===== config.mk =====
export PLATFORM = ihp-sg13g2
export DESIGN_NAME = sntc_ldpc_decode_ctrl
export DESIGN_NICKNAME = d
export VERILOG_FILES = /design/src/rtl/sntc_ldpc_ctrl_pkg.sv /design/src/rtl/sntc_ldpc_syn_weight.sv /design/src/rtl/sntc_ldpc_decode_ctrl.sv
export SDC_FILE = /design/constraint.sdc
export NUM_CORES = 1
export LEC_CHECK = 0
export BUFFER_PORTS_ARGS = -buffer_cell sg13g2_buf_2
export CAP_MARGIN = 20
export CORE_AREA = 17 17 419 422
export CTS_BUF_LIST = sg13g2_buf_16
export CTS_CLUSTER_SIZE = 7
export DETAILED_ROUTE_END_ITERATION = 10
export DIE_AREA = 0 0 436 439
export PLACE_DENSITY_LB_ADDON = 0.25
export SYNTH_ARGS = -nofsm -noshare
export SYNTH_HDL_FRONTEND = slang
export SYNTH_SLANG_ARGS = --single-unit

===== constraint.sdc =====
create_clock -name clk -period 4.2 [get_ports clk]
set_input_delay 0.63 -clock clk [delete_from_list [all_inputs] [get_ports clk]]
set_output_delay 0.63 -clock clk [all_outputs]
set_load 0.005 [all_outputs]

===== src/rtl/sntc_ldpc_ctrl_pkg.sv =====
// sntc_ldpc_ctrl_pkg: controller state encoding and a width-bounded popcount helper
package sntc_ldpc_ctrl_pkg;
    typedef enum logic [1:0] {IDLE, CHECK, FLIP, DONE} state_t;
    localparam int POP_MAX = 1024;
    function automatic int unsigned popcount(input logic [POP_MAX-1:0] v, input int unsigned width);
        int unsigned c;
        c = 0;
        for (int i = 0; i < POP_MAX; i++) c += (i < int'(width)) ? 32'(v[i]) : 32'd0;
        return c;
    endfunction
endpackage


===== src/rtl/sntc_ldpc_syn_weight.sv =====
// sntc_ldpc_syn_weight: combinational syndrome weight (popcount of MM bits)
module sntc_ldpc_syn_weight
    import sntc_ldpc_ctrl_pkg::*;
#(
    parameter int MM     = 'h000a8,
    parameter int SUM_MM = $clog2(MM + 1)
) (
    input  logic [MM-1:0]     vec,
    output logic [SUM_MM-1:0] wt
);
    assign wt = SUM_MM'(popcount(POP_MAX'(vec), MM));
endmodule


===== src/rtl/sntc_ldpc_decode_ctrl.sv =====
// sntc_ldpc_decode_ctrl: LDPC check/flip sequencer; stats counters enabled by SNTC_LDPC_CTRL_STATS_EN
module sntc_ldpc_decode_ctrl
    import sntc_ldpc_ctrl_pkg::*;
#(
    parameter int MM      = 'h000a8,
    parameter int NN      = 'h000d0,
    parameter int ITER_W  = 6,
    parameter int SYN_LAT = 0,
    parameter int SUM_MM  = $clog2(MM + 1),
    parameter int CNT_W   = 16
) (
    input  logic              clk,
    input  logic              rst,
    input  logic              clr,
    input  logic              in_valid,
    output logic              in_ready,
    input  logic [NN-1:0]     in_cword,
    input  logic [ITER_W-1:0] max_iter,
    output logic [NN-1:0]     syn_y,
    input  logic [MM-1:0]     syn_vec,
    input  logic              syn_valid_cword,
    output logic              eng_start,
    output logic [NN-1:0]     eng_cword,
    input  logic              eng_done,
    input  logic [NN-1:0]     eng_result,
    output logic              out_valid,
    input  logic              out_ready,
    output logic [NN-1:0]     out_cword,
    output logic              out_ok,
    output logic [ITER_W-1:0] out_iters,
    output logic [SUM_MM-1:0] out_syn_wt,
    output logic [CNT_W-1:0]  stat_ok,
    output logic [CNT_W-1:0]  stat_fail
);
    localparam int DW_W = $clog2(SYN_LAT + 2);

    state_t              state, state_nx;
    logic [NN-1:0]       y_reg;
    logic [ITER_W-1:0]   lim, iter;
    logic [DW_W-1:0]     dwell;
    logic [SUM_MM-1:0]   syn_wt;
    logic                decide, accept, reload, release_w;

    sntc_ldpc_syn_weight #(.MM(MM), .SUM_MM(SUM_MM)) u_wt (.vec(syn_vec), .wt(syn_wt));

    assign in_ready  = state == IDLE;
    assign out_valid = state == DONE;
    assign syn_y     = y_reg;
    assign eng_cword = y_reg;
    assign out_cword = y_reg;
    assign decide    = state == CHECK && dwell == DW_W'(SYN_LAT);
    assign accept    = in_ready && in_valid && !clr;
    assign reload    = state == FLIP && eng_done && !clr;
    assign release_w = out_valid && out_ready && !clr;

    always_comb begin
        state_nx  = state;
        eng_start = 1'b0;
        case (state)
            IDLE:  state_nx = in_valid ? CHECK : IDLE;
            CHECK: if (decide) begin
                state_nx  = (syn_valid_cword || iter == lim) ? DONE : FLIP;
                eng_start = !syn_valid_cword && iter != lim;
            end
            FLIP:  state_nx = eng_done ? CHECK : FLIP;
            DONE:  state_nx = out_ready ? IDLE : DONE;
            default: state_nx = IDLE;
        endcase
        if (clr || rst) begin
            state_nx  = IDLE;
            eng_start = 1'b0;
        end
    end

    always_ff @(posedge clk) begin
        if (rst) begin
            state      <= IDLE;
            y_reg      <= '0;
            lim        <= '0;
            iter       <= '0;
            dwell      <= '0;
            out_ok     <= 1'b0;
            out_iters  <= '0;
            out_syn_wt <= '0;
        end else begin
            state <= state_nx;
            if (state == CHECK && !decide) dwell <= dwell + DW_W'(1);
            if (accept) begin
                y_reg <= in_cword;
                lim   <= max_iter;
                iter  <= '0;
                dwell <= '0;
            end
            if (decide && !clr) begin
                out_ok     <= syn_valid_cword;
                out_iters  <= iter;
                out_syn_wt <= syn_wt;
            end
            if (reload) begin
                y_reg <= eng_result;
                iter  <= iter + ITER_W'(1);
                dwell <= '0;
            end
        end
    end

`ifdef SNTC_LDPC_CTRL_STATS_EN
    logic [CNT_W-1:0] ok_cnt, fail_cnt;
    always_ff @(posedge clk) begin
        if (rst) begin
            ok_cnt   <= '0;
            fail_cnt <= '0;
        end else if (release_w) begin
            if (out_ok && !(&ok_cnt)) ok_cnt <= ok_cnt + CNT_W'(1);
            if (!out_ok && !(&fail_cnt)) fail_cnt <= fail_cnt + CNT_W'(1);
        end
    end
    assign stat_ok   = ok_cnt;
    assign stat_fail = fail_cnt;
`else
    assign stat_ok   = '0;
    assign stat_fail = '0;
`endif
endmodule

==> flow_summary_export.csv, run 1 <==
group,metric,value,unit
die,start_util,0.235,
logic_synthesis,synth_cell_type_count,37,
setup_path,critPathKind,"in2reg",
timing,post-route-min-period,3.92,ns
detailed_routing,route.final.wire_length,145000,um
clocking,clock_sinks,238,
die,row_count,106,
global_routing,track_usage,0.0909,
layout,final_common_cell,"buf_2",
global_routing,antenna_found_initial,7,
flow_run,cap_viol_max_count,0,
setup_path,cpMostUsedCell,"xnor2_1",
run_status,status,"finished, final reports clean",
detailed_routing,ant_nets,0,
setup_path,cp.arrival,4.08,ns
layout,fin_nets,4760,
setup_path,crit_fanout,6,
clocking,cts_tree,"built",
detailed_routing,viasPerCell,5.26,
placed_design,dp_hpwl,127000,um
layout,drive_gt1_frac,0.318,
timing,clock.fmax,0.255,GHz
setup_path,cp-end-kind,"flip-flop",
logic_synthesis,ys_ff_latch,238,
detailed_routing,drt-initial-drc-count,1088,
die,io_pins,1271,
timing,skew,0.00903,ns
detailed_routing,first_pass_iters,4,
timing,drv_fanout,0,
die,coreArea,161000,sq um
die,die-area,191000,sq um
logic_synthesis,syn_avg_cell_area,12.9,sq um
hold_path,min_path_cells,1,
timing,setup_violations,0,
placed_design,gp_congestion,0.596,
detailed_routing,wl_per_cell,34.7,um
global_routing,grt_pass1_wl,192000,um
die,fp.dieW,436,um
clocking,clk_pin_slew_worst_paths,0.03,ns
clocking,cts_root_buf,"buf_16",
layout,fillers,10989,
global_routing,grt_max_degree,9,
timing,period_share,0.934,
layout,register_area,11700,sq um
setup_path,reg2reg_depth,10,
setup_path,crit_path_top_delay_cell,"or4_2",
clocking,cts.path.max_buffers,3,
layout,multi_input_area,21100,sq um
clocking,clk_latency,0.27,ns
die,die_h,439,um
detailed_routing,drc,0,
setup_path,critPathLaunchType,"input port",
timing,maxSlewHeadroom,0.790,
die,nWellTaps,0,
clocking,htree_levels,3,
timing,maxSlewViolCount,0,
hold_path,hold_path.class,"reg2reg",
timing,tightest_slew,0.527,ns
layout,area_growth,34.9,%
timing,finalHoldViolCount,0,
placed_design,port_buffers,1238,
setup_path,crit_required,4.36,ns
logic_synthesis,yosysSeqAreaShare,0.309,
logic_synthesis,ys_warn_count,1,
layout,post-route-util,0.317,
layout,final_cell_mix,"1254 x buf_2, 547 x nor2_1, 323 x buf_1, 242 x xnor2_1",
logic_synthesis,syn_area,37800,sq um
logic_synthesis,syn-instance-count,2927,
global_routing,first_global_vias,22218,
global_routing,overflow,0,
detailed_routing,num_vias,21955,
clocking,cts_buffers,43,
setup_path,slowest_delay,0.26,ns
[metrics by stage]
| step | setup TNS, ns | instances | worst slack [ns] | hold WS [ns] | instance area [sq um] |
|---|---|---|---|---|---|
| finish | 0 | 4172 | 0.276 | 0.296 | 51000 |
| global route | -0.0885 | 4172 | -0.0564 | 0.307 | 51000 |
| CTS | 0 | 4133 | 0.180 | 0.295 | 50600 |
| detailed placement | -0.387 | 4084 | -0.160 | 0.286 | 48400 |
| global placement | -0.109 | 4084 | -0.0778 | 0.285 | 48400 |
| floorplan | 0 | 3195 | 0.104 | 0.274 | 39700 |
[flip-flops by register name, summed over array words and instances, names as in the netlist]
| register | count |
|---|---|
| eng_cword | 208 |
| out_syn_wt | 8 |
| iter | 6 |
| lim | 6 |
| out_iters | 6 |
| state | 2 |
| dwell | 1 |
| out_ok | 1 |
[path summary, 6_finish.rpt]
path,start,slack (ns),to
setup / recovery,syn_vec[134],0.28,out_syn_wt[6]
hold / removal,dwell,0.30,dwell
setup reg to reg,state[1],2.03,eng_cword[194]
hold reg to reg,dwell,0.30,dwell
[area by class of cell]
cell class                      instances  share of cell area
Antenna cell                            5            0.000534
Tie cell                              270              0.0384
Clock buffer                           49              0.0436
Multi-Input combinational cell       1993               0.415
Sequential cell                       238               0.229
Timing Repair Buffer                 1579               0.270
Inverter                               38             0.00406
[worst max-delay path: cells and delay by family]
kind | cells | cell delay (ns)
AND/OR/NAND/NOR | 5 | 0.66
AO/OA/AOI/OAI | 8 | 0.67
buffers and inverters | 7 | 0.67
XOR/XNOR | 10 | 1.47
[cells in the mapped netlist]
master / number / share of area
tiehi: 1 / 0.00019
xnor2_1: 242 / 0.093
nor3_1: 231 / 0.055
nor4_2: 2 / 0.0012
xor2_1: 82 / 0.032
nor3_2: 1 / 0.00043
inv_1: 38 / 0.0055
and3_2: 1 / 0.00034
a21oi_2: 4 / 0.0015
a221oi_1: 15 / 0.0058
mux2_1: 215 / 0.10
nand2b_1: 27 / 0.0065
o21ai_1: 128 / 0.031
and2_1: 38 / 0.0091
buf_4: 5 / 0.0019
dfrbpq_1: 238 / 0.31
nand3b_1: 5 / 0.0017
tielo: 1 / 0.00019
or3_1: 8 / 0.0027
nor2b_1: 15 / 0.0036
and3_1: 9 / 0.0030
nand2_2: 1 / 0.00029
nand4_1: 27 / 0.0078
or4_1: 3 / 0.0012
a21o_1: 43 / 0.014
nand2_1: 144 / 0.028
nor2_1: 549 / 0.11
or4_2: 1 / 0.00043
buf_2: 16 / 0.0038
and4_1: 5 / 0.0019
a21oi_1: 104 / 0.025
a22oi_1: 26 / 0.0075
buf_1: 635 / 0.12
nor4_1: 7 / 0.0020
or2_1: 32 / 0.0077
nor2_2: 1 / 0.00029
nand3_1: 27 / 0.0065
[layer usage]
metal	vias to the layer above	track usage	wire, um
Metal2	10084	0.207	74100
Metal5	-	0	51
Metal1	11565	-	-
Metal3	292	0.157	67400
Metal4	14	0.00438	3250
[what timing repair did]
action                                  in CTS  in global routing
setup buffers                                0                 34
endpoints found under the hold margin        0                  0
hold buffers                                 0                  0
gates resized for setup                      0                 10
endpoints found under the setup margin       0                  4
[logic make-up after synthesis]
family / synth area share
buffers and inverters: 0.133
flip-flops: 0.309
multiplexers: 0.103
AO/OA/AOI/OAI: 0.0849
XOR/XNOR: 0.124
other: 0.000384
AND/OR/NAND/NOR: 0.245
Power of run 1 is left out: the tool's default activity adds up to more than one toggle a clock period on the data nets, which glitch-free logic cannot reach.
==> run 2: changes to the inputs <==
--- a/config.mk
+++ b/config.mk
@@ -13,6 +13,7 @@
 export DETAILED_ROUTE_END_ITERATION = 10
 export DIE_AREA = 0 0 436 439
 export PLACE_DENSITY_LB_ADDON = 0.25
+export REMOVE_ABC_BUFFERS = 1
 export SYNTH_ARGS = -nofsm -noshare
 export SYNTH_HDL_FRONTEND = slang
 export SYNTH_SLANG_ARGS = --single-unit
==> flow_summary_export.csv, run 2 (synthesis results as in run 1) <==
group,metric,value,unit
timing,maxSlewViolCount,0,
global_routing,grt_pass1_wl,239000,um
global_routing,overflow,0,
detailed_routing,drc,0,
clocking,clock_sinks,238,
hold_path,hold_path.class,"reg2reg",
layout,final_common_cell,"buf_2",
global_routing,track_usage,0.120,
hold_path,min_from,"dwell",
timing,setup_violations,0,
detailed_routing,route.final.wire_length,188000,um
hold_path,min_path_cells,1,
clocking,clk_pin_slew_worst_paths,0.02,ns
layout,area_growth,33.7,%
hold_path,hold_path_end,"dwell",
setup_path,rr_startpoint,"state[0]",
layout,final_cell_mix,"1254 x buf_2, 546 x nor2_1, 248 x buf_1, 242 x xnor2_1",
clocking,cts_tree,"built",
die,die-area,191000,sq um
layout,drive_gt1_frac,0.325,
die,start_util,0.235,
setup_path,crit_fanout,6,
detailed_routing,viasPerCell,5.61,
setup_path,reg2reg_to,"eng_cword[17]",
timing,hold_slack,0.294,ns
detailed_routing,wl_metal3,86500,um
timing,maxSlewHeadroom,0.730,
timing,finalHoldViolCount,0,
timing,tightest_slew,0.676,ns
die,coreArea,161000,sq um
setup_path,slowest_delay,0.20,ns
die,row_count,106,
placed_design,gp_congestion,0.715,
timing,drv_fanout,0,
global_routing,grt_max_degree,9,
detailed_routing,first_pass_iters,5,
layout,fillers,11048,
setup_path,r2r_setup_slack,2.06,ns
die,io_pins,1271,
setup_path,crit_path_top_delay_cell,"xnor2_1",
clocking,postCtsHoldBufs,0,
placed_design,port_buffers,1238,
clocking,cts_root_buf,"buf_16",
die,die_h,439,um
timing,period_share,0.938,
global_routing,antenna_found_initial,6,
timing,clock.fmax,0.254,GHz
die,fp.dieW,436,um
setup_path,critPathKind,"in2reg",
die,nWellTaps,0,
flow_run,cap_viol_max_count,0,
clocking,cts.path.max_buffers,3,
run_status,status,"finished, final reports clean",
timing,skew,0.00826,ns
clocking,cts_buffers,43,
layout,fin_nets,4688,
clocking,clk_latency,0.28,ns
setup_path,cp.arrival,4.06,ns
detailed_routing,ant_nets,0,
layout,final_area,50500,sq um
setup_path,reg2reg_depth,8,
setup_path,cp-end-kind,"flip-flop",
setup_path,cp_num_buf_inv,5,
placed_design,placed_area,47900,sq um
setup_path,cp_top_family,"XOR/XNOR gates",
detailed_routing,metal4_length,14500,um
setup_path,critPathLaunchType,"input port",
detailed_routing,num_vias,22978,
setup_path,crit_required,4.32,ns
global_routing,first_global_vias,23055,
detailed_routing,wl_metal2,86200,um
placed_design,dp_hpwl,167000,um
detailed_routing,wl_per_cell,45.9,um
timing,rsz0062_at_grt,"true",
clocking,htree_levels,3,
layout,largest_reg_flops,208,
timing,post-route-min-period,3.94,ns
layout,post-route-util,0.314,
detailed_routing,drt-initial-drc-count,1548,
[run 2: per-stage QoR]
| step | setup slack (ns) | TNS (ns) | std cells |
|---|---|---|---|
| final | 0.259 | 0 | 4099 |
| after global routing | -0.0545 | -0.0966 | 4097 |
| after CTS | 0.198 | 0 | 4062 |
| after detailed placement | -0.108 | -0.231 | 4013 |
| after global placement | -0.0848 | -0.173 | 4013 |
| after floorplan | -1.87 | -368.64 | 2539 |
[run 2: area by class of cell]
cell class                 instances  area, sq um  area share
tie                              270         1960      0.0388
inverter                          38          207     0.00410
antenna                            4         21.8    0.000431
timing repair buffer            1507        13300       0.263
sequential                       238        11700       0.231
multi-input combinational       1993        21100       0.418
clock buffer                      49         2220      0.0440
[run 2: worst max-delay path by stage]
stage,from,end,cells after the start
6_report,syn_vec[62],out_syn_wt[6],28
5_1_grt,syn_vec[66],out_syn_wt[6],29
4_1_cts,syn_vec[26],out_syn_wt[6],25
3_5_place_dp,syn_vec[26],out_syn_wt[6],25
3_3_place_gp,syn_vec[62],out_syn_wt[6],25
2_1_floorplan,in_valid,iter[2],4
[run 2: what timing repair did]
item                                    4_1_cts  5_1_grt
endpoints found under the setup margin        0        4
gates resized for setup                       0       17
setup buffers                                 0       33
[run 2: layer usage]
metal   vias to the layer above  GRT usage  part of all wire
Metal1                    11433          -                 -
Metal5                        -    0.00117            0.0050
Metal4                      140     0.0318             0.077
Metal3                      698      0.202              0.46
Metal2                    10707      0.251              0.46
Power of run 2 is left out for the same reason.
==> run 3: changes to the inputs <==
--- a/config.mk
+++ b/config.mk
@@ -7,11 +7,12 @@
 export LEC_CHECK = 0
 export BUFFER_PORTS_ARGS = -buffer_cell sg13g2_buf_2
 export CAP_MARGIN = 20
-export CORE_AREA = 17 17 419 422
+export CORE_ASPECT_RATIO = 1.5
+export CORE_MARGIN = 17
+export CORE_UTILIZATION = 25
 export CTS_BUF_LIST = sg13g2_buf_16
 export CTS_CLUSTER_SIZE = 7
 export DETAILED_ROUTE_END_ITERATION = 10
-export DIE_AREA = 0 0 436 439
 export PLACE_DENSITY_LB_ADDON = 0.25
 export REMOVE_ABC_BUFFERS = 1
 export SYNTH_ARGS = -nofsm -noshare
==> flow_summary_export.csv, run 3 (synthesis results as in run 1) <==
group,metric,value,unit
layout,drive_gt1_frac,0.314,
timing,hold_slack,0.293,ns
die,fp.dieW,351,um
timing,maxSlewHeadroom,0.744,
clocking,postCtsHoldBufs,0,
die,start_util,0.252,
placed_design,dp.cells,4168,
layout,fin_nets,4836,
setup_path,reg2reg_to,"eng_cword[51]",
clocking,clk_pin_slew_worst_paths,0.03,ns
detailed_routing,first_pass_iters,5,
layout,stdcell_count,4244,
clocking,clk_latency,0.28,ns
setup_path,rr_startpoint,"state[0]",
global_routing,grt_max_degree,9,
setup_path,cp.arrival,4.13,ns
layout,fillers,10074,
flow_run,cap_viol_max_count,0,
detailed_routing,route.final.wire_length,189000,um
clocking,htree_levels,3,
global_routing,grt_pass1_wl,237000,um
detailed_routing,viasPerCell,5.61,
global_routing,first_global_vias,23269,
timing,post-route-min-period,3.99,ns
clocking,cts_buffers,43,
detailed_routing,ant_nets,0,
timing,maxSlewViolCount,0,
setup_path,crit_path_top_delay_cell,"mux2_1",
placed_design,gp_congestion,0.637,
setup_path,crit_path_end,"out_syn_wt[6]",
die,row_count,125,
setup_path,reg2reg_depth,8,
hold_path,hold_path.class,"reg2reg",
detailed_routing,num_vias,23819,
die,nWellTaps,0,
die,io_pins,1271,
placed_design,dp_hpwl,170000,um
layout,final_cell_mix,"1258 x buf_2, 547 x nor2_1, 391 x buf_1, 242 x xnor2_1",
die,die-area,179000,sq um
die,die_h,510,um
setup_path,cp_top_family,"XOR/XNOR gates",
clocking,clock_sinks,238,
setup_path,crit_required,4.34,ns
timing,setup_tns,0,ns
layout,largest_reg_flops,208,
layout,final_common_cell,"buf_2",
global_routing,antenna_found_initial,5,
global_routing,track_usage,0.129,
layout,post-route-util,0.344,
run_status,status,"finished, final reports clean",
detailed_routing,wl_per_cell,44.5,um
setup_path,cp_num_buf_inv,5,
setup_path,critPathKind,"in2reg",
timing,finalHoldViolCount,0,
setup_path,critPathLaunchType,"input port",
timing,skew,0.0132,ns
placed_design,port_buffers,1238,
setup_path,cp-end-kind,"flip-flop",
timing,setup_violations,0,
detailed_routing,drc,0,
global_routing,overflow,0,
setup_path,cp-startpoint,"syn_vec[4]",
setup_path,r2r_setup_slack,2.11,ns
setup_path,crit_fanout,6,
clocking,cts_tree,"built",
setup_path,cpMostUsedCell,"xnor2_1",
die,coreArea,150000,sq um
timing,tightest_slew,0.643,ns
setup_path,slowest_delay,0.20,ns
clocking,cts.path.max_buffers,3,
timing,drv_fanout,0,
setup_path,cp.depth,28,
clocking,cts_root_buf,"buf_16",
timing,clock.fmax,0.251,GHz
layout,area_growth,36.5,%
detailed_routing,drt-initial-drc-count,1684,
timing,period_share,0.950,
-- run 3: cell count changes in the layout (fill, tap and decap cells not counted), moves of 2 or more --
cell	before	now
buf_1	248	391
buf_8	2	6
buf_4	2	0
a21oi_1	102	100
a21o_2	2	0
a21oi_2	6	8
a21o_1	41	43
antennanp	4	1
buf_2	1254	1258
-- run 3: repair_timing --
item | 4_1_cts | 5_1_grt
gates resized for setup | 0 | 11
setup buffers | 0 | 27
setup endpoints to repair | 0 | 4
-- run 3: stage by stage --
| step | setup WS (ns) | cell area [sq um] |
|---|---|---|
| 6_report | 0.209 | 51600 |
| 5_1_grt | -0.0177 | 51600 |
| 4_1_cts | 0.0922 | 51300 |
| 3_5_place_dp | -0.217 | 49100 |
| 3_3_place_gp | -0.165 | 49100 |
| 2_1_floorplan | -1.87 | 34900 |
-- run 3: metal layers --
metal   up-vias  wire length, um  GRT usage
Metal3      771            96700      0.236
Metal4       54            11700     0.0165
Metal2    11278            80400      0.265
Metal5        -              321          0
Metal1    11716                -          -
-- run 3: tightest hold or removal path, stage by stage (launching register included) --
cell and delay (ns):
dfrbpq_1 0.17, nand2_1 0.03, a21oi_1 0.05
-- run 3: cell type report --
| type | count | area, sq um | area share |
|---|---|---|---|
| tie cells | 270 | 1960 | 0.0380 |
| multi-input cells | 1993 | 21100 | 0.410 |
| clock buffers | 49 | 2220 | 0.0431 |
| diodes | 1 | 5.44 | 0.000106 |
| repair buffers | 1655 | 14400 | 0.279 |
| inverters | 38 | 207 | 0.00401 |
| flip-flops and latches | 238 | 11700 | 0.226 |
-- run 3: worst min path at each step --
stage	startpoint	to	slack [ns]	depth (start not counted)
CTS	dwell	dwell	0.30	1
detailed placement	out_iters[5]	out_iters[5]	0.29	2
global placement	out_syn_wt[2]	out_syn_wt[2]	0.28	2
finish	out_syn_wt[2]	out_syn_wt[2]	0.29	2
floorplan	out_syn_wt[2]	out_syn_wt[2]	0.27	2
global route	dwell	dwell	0.32	1
Power of run 3 is left out for the same reason.
